--- src/rtl/demux_pkg.sv ---
// Shared types and constants for the 1-to-4 registered demultiplexer.
package demux_pkg;

  localparam int NUM_CH = 4;

  typedef logic [1:0] ch_sel_t;

  localparam ch_sel_t CH1 = 2'b00;
  localparam ch_sel_t CH2 = 2'b01;
  localparam ch_sel_t CH3 = 2'b10;
  localparam ch_sel_t CH4 = 2'b11;

  // One-hot channel strobe for a select code; bit k drives slot k.
  function automatic logic [NUM_CH-1:0] sel_decode(input ch_sel_t sel);
    logic [NUM_CH-1:0] oh;
    oh      = '0;
    oh[sel] = 1'b1;
    return oh;
  endfunction

endpackage

--- src/rtl/demux_if.sv ---
// Input handshake, four channel outputs and debug counters of the demultiplexer.
interface demux_if
  import demux_pkg::*;
#(
  parameter int WIDTH = 4,
  parameter int CNT_W = 8
);

  logic [WIDTH-1:0]  in_data;
  ch_sel_t           in_sel;
  logic              in_valid;
  logic              in_ready;
  logic [WIDTH-1:0]  out1;
  logic [WIDTH-1:0]  out2;
  logic [WIDTH-1:0]  out3;
  logic [WIDTH-1:0]  out4;
  logic [NUM_CH-1:0] out_valid;
  logic [NUM_CH-1:0] out_ready;
  logic [CNT_W-1:0]  xfer_cnt1;
  logic [CNT_W-1:0]  xfer_cnt2;
  logic [CNT_W-1:0]  xfer_cnt3;
  logic [CNT_W-1:0]  xfer_cnt4;

  // master: producer plus channel consumers; slave: the demultiplexer itself
  modport master (
    output in_data, in_sel, in_valid, out_ready,
    input  in_ready, out1, out2, out3, out4, out_valid,
    input  xfer_cnt1, xfer_cnt2, xfer_cnt3, xfer_cnt4
  );

  modport slave (
    input  in_data, in_sel, in_valid, out_ready,
    output in_ready, out1, out2, out3, out4, out_valid,
    output xfer_cnt1, xfer_cnt2, xfer_cnt3, xfer_cnt4
  );

endinterface

--- src/rtl/demux_slot.sv ---
// One-entry holding register with valid/ready drain side and a wrapping
// count of words handed to the consumer.
module demux_slot #(
  parameter int WIDTH = 4,
  parameter int CNT_W = 8
) (
  input  logic             clk,
  input  logic             rst_n,
  input  logic             load,
  input  logic [WIDTH-1:0] load_data,
  input  logic             drain_ready,
  output logic [WIDTH-1:0] data,
  output logic             valid,
  output logic [CNT_W-1:0] cnt
);

  logic [WIDTH-1:0] data_reg, data_next;
  logic             valid_reg, valid_next;
  logic [CNT_W-1:0] cnt_reg, cnt_next;
  logic             drain;

  // A load on the same edge as a drain wins the valid bit, so the slot
  // stays full; the counter still records the word that left.
  always_comb begin
    drain      = valid_reg && drain_ready;
    data_next  = data_reg;
    valid_next = valid_reg && !drain;
    cnt_next   = cnt_reg + CNT_W'(drain);
    if (load) begin
      data_next  = load_data;
      valid_next = 1'b1;
    end
  end

  always_ff @(posedge clk or negedge rst_n) begin
    if (!rst_n) begin
      data_reg  <= '0;
      valid_reg <= 1'b0;
      cnt_reg   <= '0;
    end else begin
      data_reg  <= data_next;
      valid_reg <= valid_next;
      cnt_reg   <= cnt_next;
    end
  end

  assign data  = data_reg;
  assign valid = valid_reg;
  assign cnt   = cnt_reg;

endmodule

--- src/rtl/demultiplexer.sv ---
// 1-to-4 registered demultiplexer: steers each accepted word into the
// holding slot named by in_sel; each slot drains on its own handshake.
module demultiplexer
  import demux_pkg::*;
#(
  parameter int WIDTH = 4,
  parameter int CNT_W = 8
) (
  input  logic    clk,
  input  logic    rst_n,
  demux_if.slave  bus
);

  logic [NUM_CH-1:0] sel_oh;
  logic [NUM_CH-1:0] slot_load;
  logic [NUM_CH-1:0] slot_valid;
  logic [WIDTH-1:0]  slot_data [NUM_CH];
  logic [CNT_W-1:0]  slot_cnt  [NUM_CH];
  logic              in_ready_int;

  // Ready looks only at the addressed slot, so a stalled channel never
  // holds up words bound for the others.
  assign sel_oh       = sel_decode(bus.in_sel);
  assign in_ready_int = !slot_valid[bus.in_sel] || bus.out_ready[bus.in_sel];
  assign slot_load    = (bus.in_valid && in_ready_int) ? sel_oh : '0;

  generate
    for (genvar gi = 0; gi < NUM_CH; gi++) begin : g_slot
      demux_slot #(
        .WIDTH (WIDTH),
        .CNT_W (CNT_W)
      ) u_slot (
        .clk         (clk),
        .rst_n       (rst_n),
        .load        (slot_load[gi]),
        .load_data   (bus.in_data),
        .drain_ready (bus.out_ready[gi]),
        .data        (slot_data[gi]),
        .valid       (slot_valid[gi]),
        .cnt         (slot_cnt[gi])
      );
    end
  endgenerate

  assign bus.in_ready  = in_ready_int;
  assign bus.out_valid = slot_valid;
  assign bus.out1      = slot_data[CH1];
  assign bus.out2      = slot_data[CH2];
  assign bus.out3      = slot_data[CH3];
  assign bus.out4      = slot_data[CH4];
  assign bus.xfer_cnt1 = slot_cnt[CH1];
  assign bus.xfer_cnt2 = slot_cnt[CH2];
  assign bus.xfer_cnt3 = slot_cnt[CH3];
  assign bus.xfer_cnt4 = slot_cnt[CH4];

endmodule

--- src/flat_wrapper.sv ---
// flat-port wrapper written by rule: the top's interface ports become plain ports
module demultiplexer_flat import demux_pkg::*;
#(
  parameter int WIDTH = 4,
  parameter int CNT_W = 8
)
  (clk, rst_n, bus_in_data, bus_in_sel, bus_in_valid, bus_out_ready, bus_in_ready, bus_out1, bus_out2, bus_out3, bus_out4, bus_out_valid, bus_xfer_cnt1, bus_xfer_cnt2, bus_xfer_cnt3, bus_xfer_cnt4);
  demux_if #(.WIDTH(WIDTH), .CNT_W(CNT_W)) bus_i ();
  input  logic clk;
  input  logic rst_n;
  input wire logic [$bits(bus_i.in_data)-1:0] bus_in_data;
  input wire logic [$bits(bus_i.in_sel)-1:0] bus_in_sel;
  input wire logic [$bits(bus_i.in_valid)-1:0] bus_in_valid;
  input wire logic [$bits(bus_i.out_ready)-1:0] bus_out_ready;
  output wire logic [$bits(bus_i.in_ready)-1:0] bus_in_ready;
  output wire logic [$bits(bus_i.out1)-1:0] bus_out1;
  output wire logic [$bits(bus_i.out2)-1:0] bus_out2;
  output wire logic [$bits(bus_i.out3)-1:0] bus_out3;
  output wire logic [$bits(bus_i.out4)-1:0] bus_out4;
  output wire logic [$bits(bus_i.out_valid)-1:0] bus_out_valid;
  output wire logic [$bits(bus_i.xfer_cnt1)-1:0] bus_xfer_cnt1;
  output wire logic [$bits(bus_i.xfer_cnt2)-1:0] bus_xfer_cnt2;
  output wire logic [$bits(bus_i.xfer_cnt3)-1:0] bus_xfer_cnt3;
  output wire logic [$bits(bus_i.xfer_cnt4)-1:0] bus_xfer_cnt4;
  assign bus_i.in_data = bus_in_data;
  assign bus_i.in_sel = bus_in_sel;
  assign bus_i.in_valid = bus_in_valid;
  assign bus_i.out_ready = bus_out_ready;
  assign bus_in_ready = bus_i.in_ready;
  assign bus_out1 = bus_i.out1;
  assign bus_out2 = bus_i.out2;
  assign bus_out3 = bus_i.out3;
  assign bus_out4 = bus_i.out4;
  assign bus_out_valid = bus_i.out_valid;
  assign bus_xfer_cnt1 = bus_i.xfer_cnt1;
  assign bus_xfer_cnt2 = bus_i.xfer_cnt2;
  assign bus_xfer_cnt3 = bus_i.xfer_cnt3;
  assign bus_xfer_cnt4 = bus_i.xfer_cnt4;
  demultiplexer #(.WIDTH(WIDTH), .CNT_W(CNT_W)) u_core (.clk(clk), .rst_n(rst_n), .bus(bus_i));
endmodule
--- config.mk ---
export PLATFORM = asap7
export DESIGN_NAME = demultiplexer_flat
export DESIGN_NICKNAME = d
export VERILOG_FILES = /design/src/rtl/demux_pkg.sv /design/src/rtl/demux_if.sv /design/src/rtl/demux_slot.sv /design/src/rtl/demultiplexer.sv /design/src/flat_wrapper.sv
export SDC_FILE = /design/constraint.sdc
export NUM_CORES = 1
export LEC_CHECK = 0
export BUFFER_PORTS_ARGS = -buffer_cell BUFx3_ASAP7_75t_R
export CORE_ASPECT_RATIO = 2
export CORE_MARGIN = 3
export CORE_UTILIZATION = 49
export CORNER = TC
export CTS_CLUSTER_DIAMETER = 50
export DETAILED_ROUTE_END_ITERATION = 16
export MAX_ROUTING_LAYER = M5
export PLACE_DENSITY = 0.78
export REMOVE_ABC_BUFFERS = 1
export SYNTH_ARGS = -nofsm -noshare
export SYNTH_HDL_FRONTEND = slang
export SYNTH_SLANG_ARGS = --single-unit
--- constraint.sdc ---
# times in ps, capacitances in fF
create_clock -name clk -period 230 [get_ports clk]
set_clock_uncertainty 10 [all_clocks]
set_input_delay 46 -clock clk [delete_from_list [all_inputs] [get_ports clk]]
set_output_delay 46 -clock clk [all_outputs]
set_load 5 [all_outputs]
==> key figures, run 1 <==
Finish
  – Final Cell Area: 55.5 um^2
  – N_diodes: 0
  – Layout area overhead: 57.1%
  – # fillers: 302
  – Sequential Area: 19.7 um^2
  – Share of layout cells above drive strength 1: 50.9%
  – Layout Nets: 451
  – Multi-input gate area: 12.6 um^2
  – Max FFs per register: 32
  – Non-filler instance count after layout: 524

Synth
  – Synth top area share: 55.8%
  – Top_reg_cell synth: DFFASRHQNx1
  – Yosys reg bits: 52
  – Cells after synthesis: 234
  – Mapped Area: roughly 35 um^2
  – Yosys top cell by area: DFFASRHQNx1
  – Syn avg cell area: 0.151 um^2
  – Post-synth cell types: 19
  – Largest cells by area after synthesis: DFFASRHQNx1 56%, XNOR2x2 8.2%, INVx1 7.3%, AO21x1 3.2%, NOR2x1 3.2%
  – Post-synthesis sequential area ratio: 55.8%
  – Cell with the most instances after synthesis: INVx1
  – Post-synth top cells: 59 x INVx1, 52 x DFFASRHQNx1, 18 x XNOR2x2, 13 x AO21x1, 13 x NOR2x1
  – Async SR Flop Fraction: 100%
  – Ys Warns: 1

Pwr
  – Pleak: between 40 and 50 nW
  – Worst VDD drop: 9450 uV
  – Pwr dens: approximately 27000 nW/um^2

Placed design
  – IO buf count: 65
  – Dpl cells: approximately 450
  – Dpl cell area: 47.4 um^2
  – Placer Congestion: 0.571
  – Dpl ws: -5.94 ps
  – Dpl hpwl: 662 um

Drt
  – First drt pass iteration count: 2
  – M3 wire len: 519 um
  – Post-Route WL: 939 um
  – DR WL M4: 98 um
  – Residual DRC count: 0
  – Avg Vias per Cell: between 5 and 6
  – Routed Antenna Nets: 0
  – DRT iter0 DRCs: 43
  – DRT M2 WL: 286 um
  – Routed len/inst: 1.79 um
  – DR vias: 2774

Global route
  – All-Layer GR Usage: 6.45%
  – Vias in the first global route: between 2000 and 3000
  – Pin count of the biggest net entering global routing: 53
  – First-pass GRT wire length: 1350 um
  – Grt total ovfl: 0

Clock tree
  – CTS buffer count: 5
  – Clk Latency, worst-skew pair: 59 ps
  – Longest Clk Path Bufs: 2
  – CTS tree: done
  – CTS H-tree lvls: 2
  – CTS Root Cell: BUFx4
  – Clock sinks: between 50 and 60
  – Clock-pin slew on the worst setup and hold paths: 27 ps

STA
  – Period Utilization, post-route: 129%
  – Worst slew pin tran: 165 ps
  – Tmin final: 297 ps
  – Final WS setup: -66.7 ps
  – Final setup vio count: 35
  – Fmax: around 3400 MHz
  – RSZ-0062 raised after global routing: yes
  – Pins Over Slew Limit: 0
  – Max_slew headroom: about half
  – Hold Violations, Final: 0

Worst setup path
  – Top delay family on crit path: flip-flops
  – CP Cell Sequence: BUFx3 -> OR3x1 -> OA21x2 -> AO21x1 -> BUFx3
  – Worst path most repeated cell: BUFx3
  – Crit Path Category: reg -> out
  – CP max-delay cell: DFFASRHQNx1
  – Worst path max stage delay: 66 ps
  – CP Capture Type: output port
  – Reg2Reg Depth: 6
  – WP data required: 174 ps
  – Crit. path cell count: 5
  – CP max FO: 2
  – WP buf/inv: 2
  – Crit path DAT: 241 ps
  – Worst setup SP type: register

Die
  – Die Span X: 12.0 um
  – Die height: 18.0 um
  – Die area: 216 um^2
  – Cell Rows: 43
  – Starting Density: 51.2%
  – CORE AREA: 69.0 um^2
  – I/O pin count: 66

Outcome
  – Failing checks: negative setup slack
  – Outcome: finished, violations left

Min path
  – Hold path cells: 3
  – Worst min-delay path category: in -> reg

Job
  – Maximum Capacitance Violations: 0
-- layout make-up --
cell class	count	share of cell area, %
multi-input combinational	114	22.7
tie	52	4.10
clock buffer	7	1.55
sequential	52	35.5
timing repair buffer	154	26.3
tap	86	4.52
inverter	59	5.31
-- layer usage --
metal | vias up | GRT usage [%] | part of all wire, %
M6 | 0 | - | 0
M3 | 145 | 11.5 | 55
M4 | 41 | 3.09 | 10
M1 | 1058 | - | -
M7 | - | - | 0
M5 | 0 | 1.27 | 3.7
M2 | 1530 | 7.99 | 30
-- final timing paths --
path | endpoint | from | slack, ps
setup reg to reg | u_core.g_slot[0].u_slot.data[0] | u_core.g_slot[0].u_slot.valid | -11
min in group asynchronous | u_core.g_slot[2].u_slot.cnt[5] | rst_n | 10
hold / removal | u_core.g_slot[0].u_slot.valid | bus_out_ready[0] | 2
hold reg to reg | u_core.g_slot[3].u_slot.cnt[7] | u_core.g_slot[3].u_slot.cnt[7] | 55
max in group asynchronous | u_core.g_slot[1].u_slot.data[2] | rst_n | 156
setup / recovery | bus_in_ready | u_core.g_slot[0].u_slot.valid | -67
-- power by group --
part | leakage (nW) | total, mW | switching (mW) | internal (mW)
clock | 1.07 | 0.148 | 0.0798 | 0.0687
sequential | 9.36 | 0.454 | 0.0625 | 0.392
combinational | 32.4 | 0.886 | 0.425 | 0.461
-- cell usage in the layout, fill, tap and decap left out, drive strengths merged --
| cell type | count |
|---|---|
| AND2 | 9 |
| AND3 | 2 |
| AND4 | 2 |
| AO21 | 13 |
| BUF | 161 |
| DFFASRHQN | 52 |
| INV | 59 |
| NAND2 | 8 |
| NOR2 | 13 |
| OA21 | 11 |
| OA211 | 1 |
| OAI21 | 7 |
| OR2 | 3 |
| OR3 | 10 |
| OR4 | 5 |
| OR5 | 7 |
| TIEHI | 52 |
| XNOR2 | 23 |
-- per-stage QoR --
stage | utilization, % | TNS [ps] | total power, mW | hold slack [ps]
floorplan | - | -55.5 | 0.876 | 14.8
global placement | 68.7 | -11.4 | 1.12 | 52.0
detailed placement | 68.7 | -44.9 | 1.13 | 52.9
CTS | 77.3 | -277 | 1.42 | 0.385
global route | 80.5 | -571 | 1.54 | 1.35
finish | 80.5 | -311 | 1.49 | 2.28
-- cells by family after synthesis --
logic type	Yosys count	share of synthesized area [%]
AOI/OAI and AO/OA	32	9.03
xor gates and xnor gates	23	10.6
buffers and inverters	67	8.95
DFF	52	55.8
other	1	0.124
and+or+nand+nor	59	15.5
-- worst register-to-register path, delay by kind of cell, from the launching register on --
family	cells	stage delay, ps
buf+inv	2	41
simple gates	3	87
compound gates	1	23
flops	1	64
-- what timing repair did --
action                                 4_1_cts  5_1_grt
resized for setup                           61        6
setup buffers                               35       22
pin swaps                                   16        5
hold buffers                                 6        1
setup endpoints to repair                   45       57
endpoints found under the hold margin       20        1
Note: power is estimated with default switching activity, not from simulation.
==> run 2, diff against run 1 <==
CORE_UTILIZATION = 26   (was 49)
PLACE_DENSITY = default   (was 0.78)
==> run 2 against run 1 <==
The flow still finishes with violations (negative setup slack). Sequential power down 1%. Clock-buffer cell count unchanged. Die area up 48%. Hold slack better by 11 ps. Utilization down 36 points. Clock power about the same. Fmax up 0.52%. Non-clock buffer count up 19. Critical endpoint unchanged. Largest cell class unchanged. Highest routed layer unchanged.
==> key figures, run 2 (synthesis gave the netlist of run 1 again) <==
Worst setup path
  – CP max FO: 2 (unchanged)
  – Crit path DAT: 239 ps (-2 ps)
  – RR Endpoint: u_core.g_slot[1].u_slot.cnt[6]
  – Worst setup SP type: register
  – FF-to-FF setup slack: -10 ps (+2 ps)
  – Crit Path Category: reg -> out
  – WP data required: 174 ps (about the same)
  – Reg2Reg Depth: 4 (-2)
  – R2r startpoint: u_core.g_slot[1].u_slot.valid
  – CP Capture Type: output port

Clock tree
  – Clk Latency, worst-skew pair: 59 ps (about the same)
  – Longest Clk Path Bufs: 2 (unchanged)
  – CTS Root Cell: BUFx4
  – Clock sinks: 52 (unchanged)
  – CTS H-tree lvls: 2 (unchanged)
  – Clock-pin slew on the worst setup and hold paths: 29 ps (+2 ps)
  – CTS buffer count: 5 (unchanged)
  – CTS tree: done

STA
  – Pins Over Slew Limit: 0 (unchanged)
  – Hold Violations, Final: 0 (unchanged)
  – Max_slew headroom: 68.6% (+20 points)
  – Fmax: 3390 MHz (+0.52%)
  – RSZ-0062 raised after global routing: yes
  – Tmin final: 295 ps (-1.54 ps)
  – Final WS setup: -65.1 ps (+1.54 ps)
  – Setup TNS: -294 ps (+17.5 ps)
  – Final setup vio count: 37 (+5.7%)
  – Period Utilization, post-route: 128% (-0.67 points)
  – Worst slew pin tran: 100 ps (-64.9 ps)
  – Hold WS: 13.6 ps (+11.3 ps)

Finish
  – Most common cell after layout, fill and taps aside: BUFx3
  – Non-filler instance count after layout: 578 (+10%)
  – Layout area overhead: 65.6%
  – Final core utilization: 44.0% (-36 points)
  – Final Cell Area: 58.5 um^2 (+5.4%)
  – # fillers: 662 (+120%)
  – Most frequent cells in the layout: 137 x BUFx3, 52 x DFFASRHQNx1, 52 x TIEHIx1
  – N_diodes: 0 (unchanged)
  – Max FFs per register: 32 (unchanged)
  – Share of layout cells above drive strength 1: 53.9% (+3.0 points)
  – Layout Nets: 470 (+4.2%)

Pwr
  – Tot Pwr: 1.53 mW (+2.5%)
  – Worst VDD drop: 6200 uV (-34%)
  – Pleak: 45.4 nW (+6.0%)
  – Pwr dens: 26100 nW/um^2 (-2.8%)

Global route
  – All-Layer GR Usage: 4.65% (-1.8 points)
  – Grt total ovfl: 0 (unchanged)
  – First-pass GRT wire length: 1440 um (+6.3%)
  – Vias in the first global route: 2764 (+4.8%)
  – Pin count of the biggest net entering global routing: 23 (-57%)

Placed design
  – Dpl cell area: 49.2 um^2 (+3.9%)
  – Placer Congestion: 0.568 (-0.56%)
  – Dpl hpwl: 739 um (+12%)
  – Dpl cells: 494 (+9.1%)
  – IO buf count: 65 (unchanged)
  – Dpl ws: -5.74 ps (+0.195 ps)

Die
  – Die height: 22.5 um (+25%)
  – I/O pin count: 66 (unchanged)
  – CORE AREA: 133 um^2 (+93%)
  – Die Span X: 14.2 um (+19%)
  – Cell Rows: 60 (+40%)
  – Starting Density: 26.6% (-25 points)
  – Die area: 320 um^2 (+48%)

Drt
  – M3 wire len: 521 um (+0.39%)
  – DRT M2 WL: 302 um (+5.6%)
  – First drt pass iteration count: 4 (+2)
  – Avg Vias per Cell: 4.72 (-11%)
  – Residual DRC count: 0 (unchanged)
  – DR WL M4: 98 um (unchanged)
  – DR vias: 2730 (-1.6%)
  – Post-Route WL: 954 um (+1.6%)
  – Routed len/inst: 1.65 um (-7.9%)
  – DRT iter0 DRCs: 48 (+12%)
  – Routed Antenna Nets: 0 (unchanged)

Outcome
  – Failing checks: negative setup slack
  – Outcome: finished, violations left

Min path
  – Worst min-delay path category: in -> async

Job
  – Maximum Capacitance Violations: 0 (unchanged)
-- run 2: changes by cell type in the layout (fill, tap and decap cells not counted), moves of 2 or more --
cell / previous run / this run
BUFx2: 7 / 11
BUFx3: 125 / 137
INVx1: 43 / 38
INVx3: 5 / 10
BUFx8: 2 / 0
BUFx6f: 21 / 25
-- run 2: timing repair --
| item | CTS | global route |
|---|---|---|
| setup buffers | 35 | 33 |
| resized for setup | 63 | 15 |
| pin swaps | 10 | 5 |
| hold buffers | 10 | 0 |
| setup endpoints to repair | 36 | 68 |
| hold endpoints to repair | 44 | 0 |
-- run 2: worst max-delay path, cell delays in order, from the launching register on --
cell and delay, ps:
DFFASRHQNx1 66, OR3x1 32, OA211x2 35, AO21x1 23
BUFx3 23
-- run 2: layout make-up --
cell class              instances  area (um^2)  area share (%)
inverters                      59         3.08            5.26
multi-input cells             114         12.6            21.6
well taps                     120         3.50            5.98
tie cells                      52         2.27            3.89
repair buffers                173         16.5            28.2
flip-flops and latches         52         19.7            33.7
clock buffers                   7        0.787            1.35
clock inverters                 1       0.0729           0.125
-- run 2: how the worst max path moves through the flow --
stage / start / slack (ps) / endpoint
floorplan: u_core.g_slot[0].u_slot.valid / -15 / u_core.g_slot[0].u_slot.cnt[7]
global placement: u_core.g_slot[2].u_slot.valid / -5 / bus_in_ready
detailed placement: u_core.g_slot[2].u_slot.valid / -6 / bus_in_ready
CTS: u_core.g_slot[2].u_slot.valid / -67 / bus_in_ready
global route: u_core.g_slot[2].u_slot.valid / -75 / bus_in_ready
finish: u_core.g_slot[2].u_slot.valid / -65 / bus_in_ready
-- run 2: where the power goes --
part	leakage, nW	switching (mW)	internal (mW)
Sequential	9.36	0.0574	0.391
Combinational	34.9	0.433	0.496
Clock	1.05	0.0847	0.0639
-- run 2: per-layer routing --
metal	vias to the layer above	GRT usage, %	share of wire (%)
M6	0	-	0
M1	1099	-	-
M4	33	2.15	10
M5	0	1.02	3.2
M3	90	8.12	55
M7	-	-	0
M2	1508	5.93	32
==> run 3, diff against run 2 <==
SKIP_LAST_GASP = 1   (was default)
==> run 3 against run 2 <==
The run still ends with negative setup slack unresolved. Combinational power is 0.6% lower. Global-route usage hardly changed. Final cell count is 0.35% lower. Non-clock buffer count is 2 lower. Sequential power hardly changed. Critical endpoint unchanged. Largest cell class unchanged.
==> key figures, run 3 (synthesis gave the netlist of run 1 again) <==
Global route
  – Grt total ovfl: 0 (unchanged)
  – Vias in the first global route: 2763 (-0.036%)
  – Pin count of the biggest net entering global routing: 23 (unchanged)
  – All-Layer GR Usage: 4.64% (-0.0055 points)
  – First-pass GRT wire length: 1440 um (-0.14%)

Placed design
  – Dpl ws: -5.74 ps (unchanged)
  – Dpl hpwl: 739 um (unchanged)
  – Dpl cell area: 49.2 um^2 (unchanged)
  – IO buf count: 65 (unchanged)
  – Placer Congestion: 0.568 (unchanged)
  – Dpl cells: 494 (unchanged)

Finish
  – Most common cell after layout, fill and taps aside: BUFx3
  – Sequential Area: 19.7 um^2 (unchanged)
  – Final core utilization: 43.8% (-0.24 points)
  – N_diodes: 0 (unchanged)
  – Layout Nets: 468 (-0.43%)
  – Non-filler instance count after layout: 576 (-0.35%)
  – Multi-input gate area: 12.6 um^2 (-0.58%)
  – Final Cell Area: 58.2 um^2 (-0.55%)
  – Max FFs per register: 32 (unchanged)
  – Share of layout cells above drive strength 1: 53.5% (-0.42 points)
  – Layout area overhead: 64.7%
  – # fillers: 662 (unchanged)
  – Most frequent cells in the layout: 136 x BUFx3, 52 x DFFASRHQNx1, 52 x TIEHIx1

Worst setup path
  – CP max FO: 2 (unchanged)
  – CP max-delay cell: DFFASRHQNx1
  – Reg2Reg Depth: 6 (+2)
  – Crit Path Category: reg -> out
  – CP Capture Type: output port
  – Top delay family on crit path: flip-flops
  – WP data required: 174 ps (about the same)
  – CP Cell Sequence: OR3x1 -> OA211x2 -> AO21x1 -> BUFx3
  – Worst setup SP type: register
  – Crit path DAT: 239 ps (about the same)
  – Worst path max stage delay: 66 ps (about the same)
  – Crit. path cell count: 4 (unchanged)
  – WP buf/inv: 1 (unchanged)

STA
  – RSZ-0062 raised after global routing: yes
  – Final WS setup: -65.4 ps (-0.258 ps)
  – Fmax: 3390 MHz (about the same)
  – Tmin final: 295 ps (+0.258 ps)
  – Period Utilization, post-route: 128% (about the same)
  – Setup TNS: -348 ps (-54.3 ps)
  – Final setup vio count: 35 (-5.4%)
  – Hold WS: 13.7 ps (+0.0944 ps)
  – Pins Over Slew Limit: 0 (unchanged)
  – Worst slew pin tran: 101 ps (+0.131 ps)
  – Hold Violations, Final: 0 (unchanged)
  – Max_slew headroom: 68.6% (about the same)

Outcome
  – Outcome: finished, violations left
  – Failing checks: negative setup slack

Drt
  – Routed len/inst: 1.65 um (about the same)
  – Routed Antenna Nets: 0 (unchanged)
  – DR vias: 2724 (-0.22%)
  – Post-Route WL: 950 um (-0.42%)
  – Residual DRC count: 0 (unchanged)
  – Avg Vias per Cell: 4.73 (+0.13%)
  – DRT iter0 DRCs: 49 (+2.1%)
  – First drt pass iteration count: 4 (unchanged)

Pwr
  – Pwr dens: 26100 nW/um^2 (+0.15%)
  – Worst VDD drop: 6200 uV (about the same)
  – Pleak: 44.7 nW (-1.4%)
  – Tot Pwr: 1.52 mW (-0.40%)

Clock tree
  – Clk Latency, worst-skew pair: 59 ps (about the same)
  – Clock sinks: 52 (unchanged)
  – Longest Clk Path Bufs: 2 (unchanged)
  – Clock-pin slew on the worst setup and hold paths: 29 ps (about the same)
  – CTS Root Cell: BUFx4
  – CTS tree: done
  – CTS H-tree lvls: 2 (unchanged)
  – CTS buffer count: 5 (unchanged)

Die
  – Die Span X: 14.2 um (unchanged)
  – CORE AREA: 133 um^2 (unchanged)
  – Starting Density: 26.6% (unchanged)
  – Die area: 320 um^2 (unchanged)
  – Die height: 22.5 um (unchanged)
  – Cell Rows: 60 (unchanged)
  – I/O pin count: 66 (unchanged)

Min path
  – Worst min-delay path category: in -> async

Job
  – Maximum Capacitance Violations: 0 (unchanged)
[run 3: cell types whose count changed in the layout (fill, tap and decap cells not counted)]
cell    before  now
AND2x2       8    9
AND2x4       1    0
BUFx3      137  136
BUFx6f      25   24
INVx2       10   11
INVx3       10    9
OR4x1        4    5
OR4x2        1    0
[run 3: worst register-to-register path, stage delays in order, from the launching register on]
cell and delay (ps):
DFFASRHQNx1 64, BUFx3 23, BUFx3 17, NOR2x1 8, OR4x1 66, NAND2x1 23
OA21x2 24
[run 3: what timing repair did]
item                                    in CTS  in global routing
setup buffers                               35                 30
hold buffers                                10                  0
pin swaps                                    7                  5
gates resized for setup                     60                 14
endpoints found under the setup margin      36                 69
endpoints found under the hold margin       44                  0
[run 3: final timing paths]
path / startpoint / endpoint / slack (ps)
worst max-delay path: u_core.g_slot[2].u_slot.valid / bus_in_ready / -65
worst min-delay path: rst_n / u_core.g_slot[0].u_slot.cnt[6] / 14
worst max register to register: u_core.g_slot[2].u_slot.valid / u_core.g_slot[2].u_slot.data[0] / -18
worst min register to register: u_core.g_slot[2].u_slot.cnt[7] / u_core.g_slot[2].u_slot.cnt[7] / 54
max in group asynchronous: rst_n / u_core.g_slot[0].u_slot.cnt[1] / 119
min in group clk: bus_in_data[2] / u_core.g_slot[1].u_slot.data[2] / 14
[run 3: routing by layer]
layer / GRT usage [%] / wire length, um
M7: - / 0
M6: - / 0
M3: 8.12 / 516
M5: 1.02 / 31
M4: 2.15 / 99
M2: 5.90 / 302
[run 3: cell type report]
class | instances | area share, %
Inverter | 59 | 5.26
Sequential cell | 52 | 33.9
Timing Repair Buffer | 171 | 27.9
Tie cell | 52 | 3.91
Clock buffer | 7 | 1.35
Multi-Input combinational cell | 114 | 21.6
Clock inverter | 1 | 0.125
Tap cell | 120 | 6.01
[run 3: report_power, final]
part / internal (mW) / switching (mW) / total (mW)
Combinational: 0.492 / 0.431 / 0.923
Clock: 0.0639 / 0.0844 / 0.148
Sequential: 0.391 / 0.0575 / 0.449
Total: 0.947 / 0.573 / 1.52
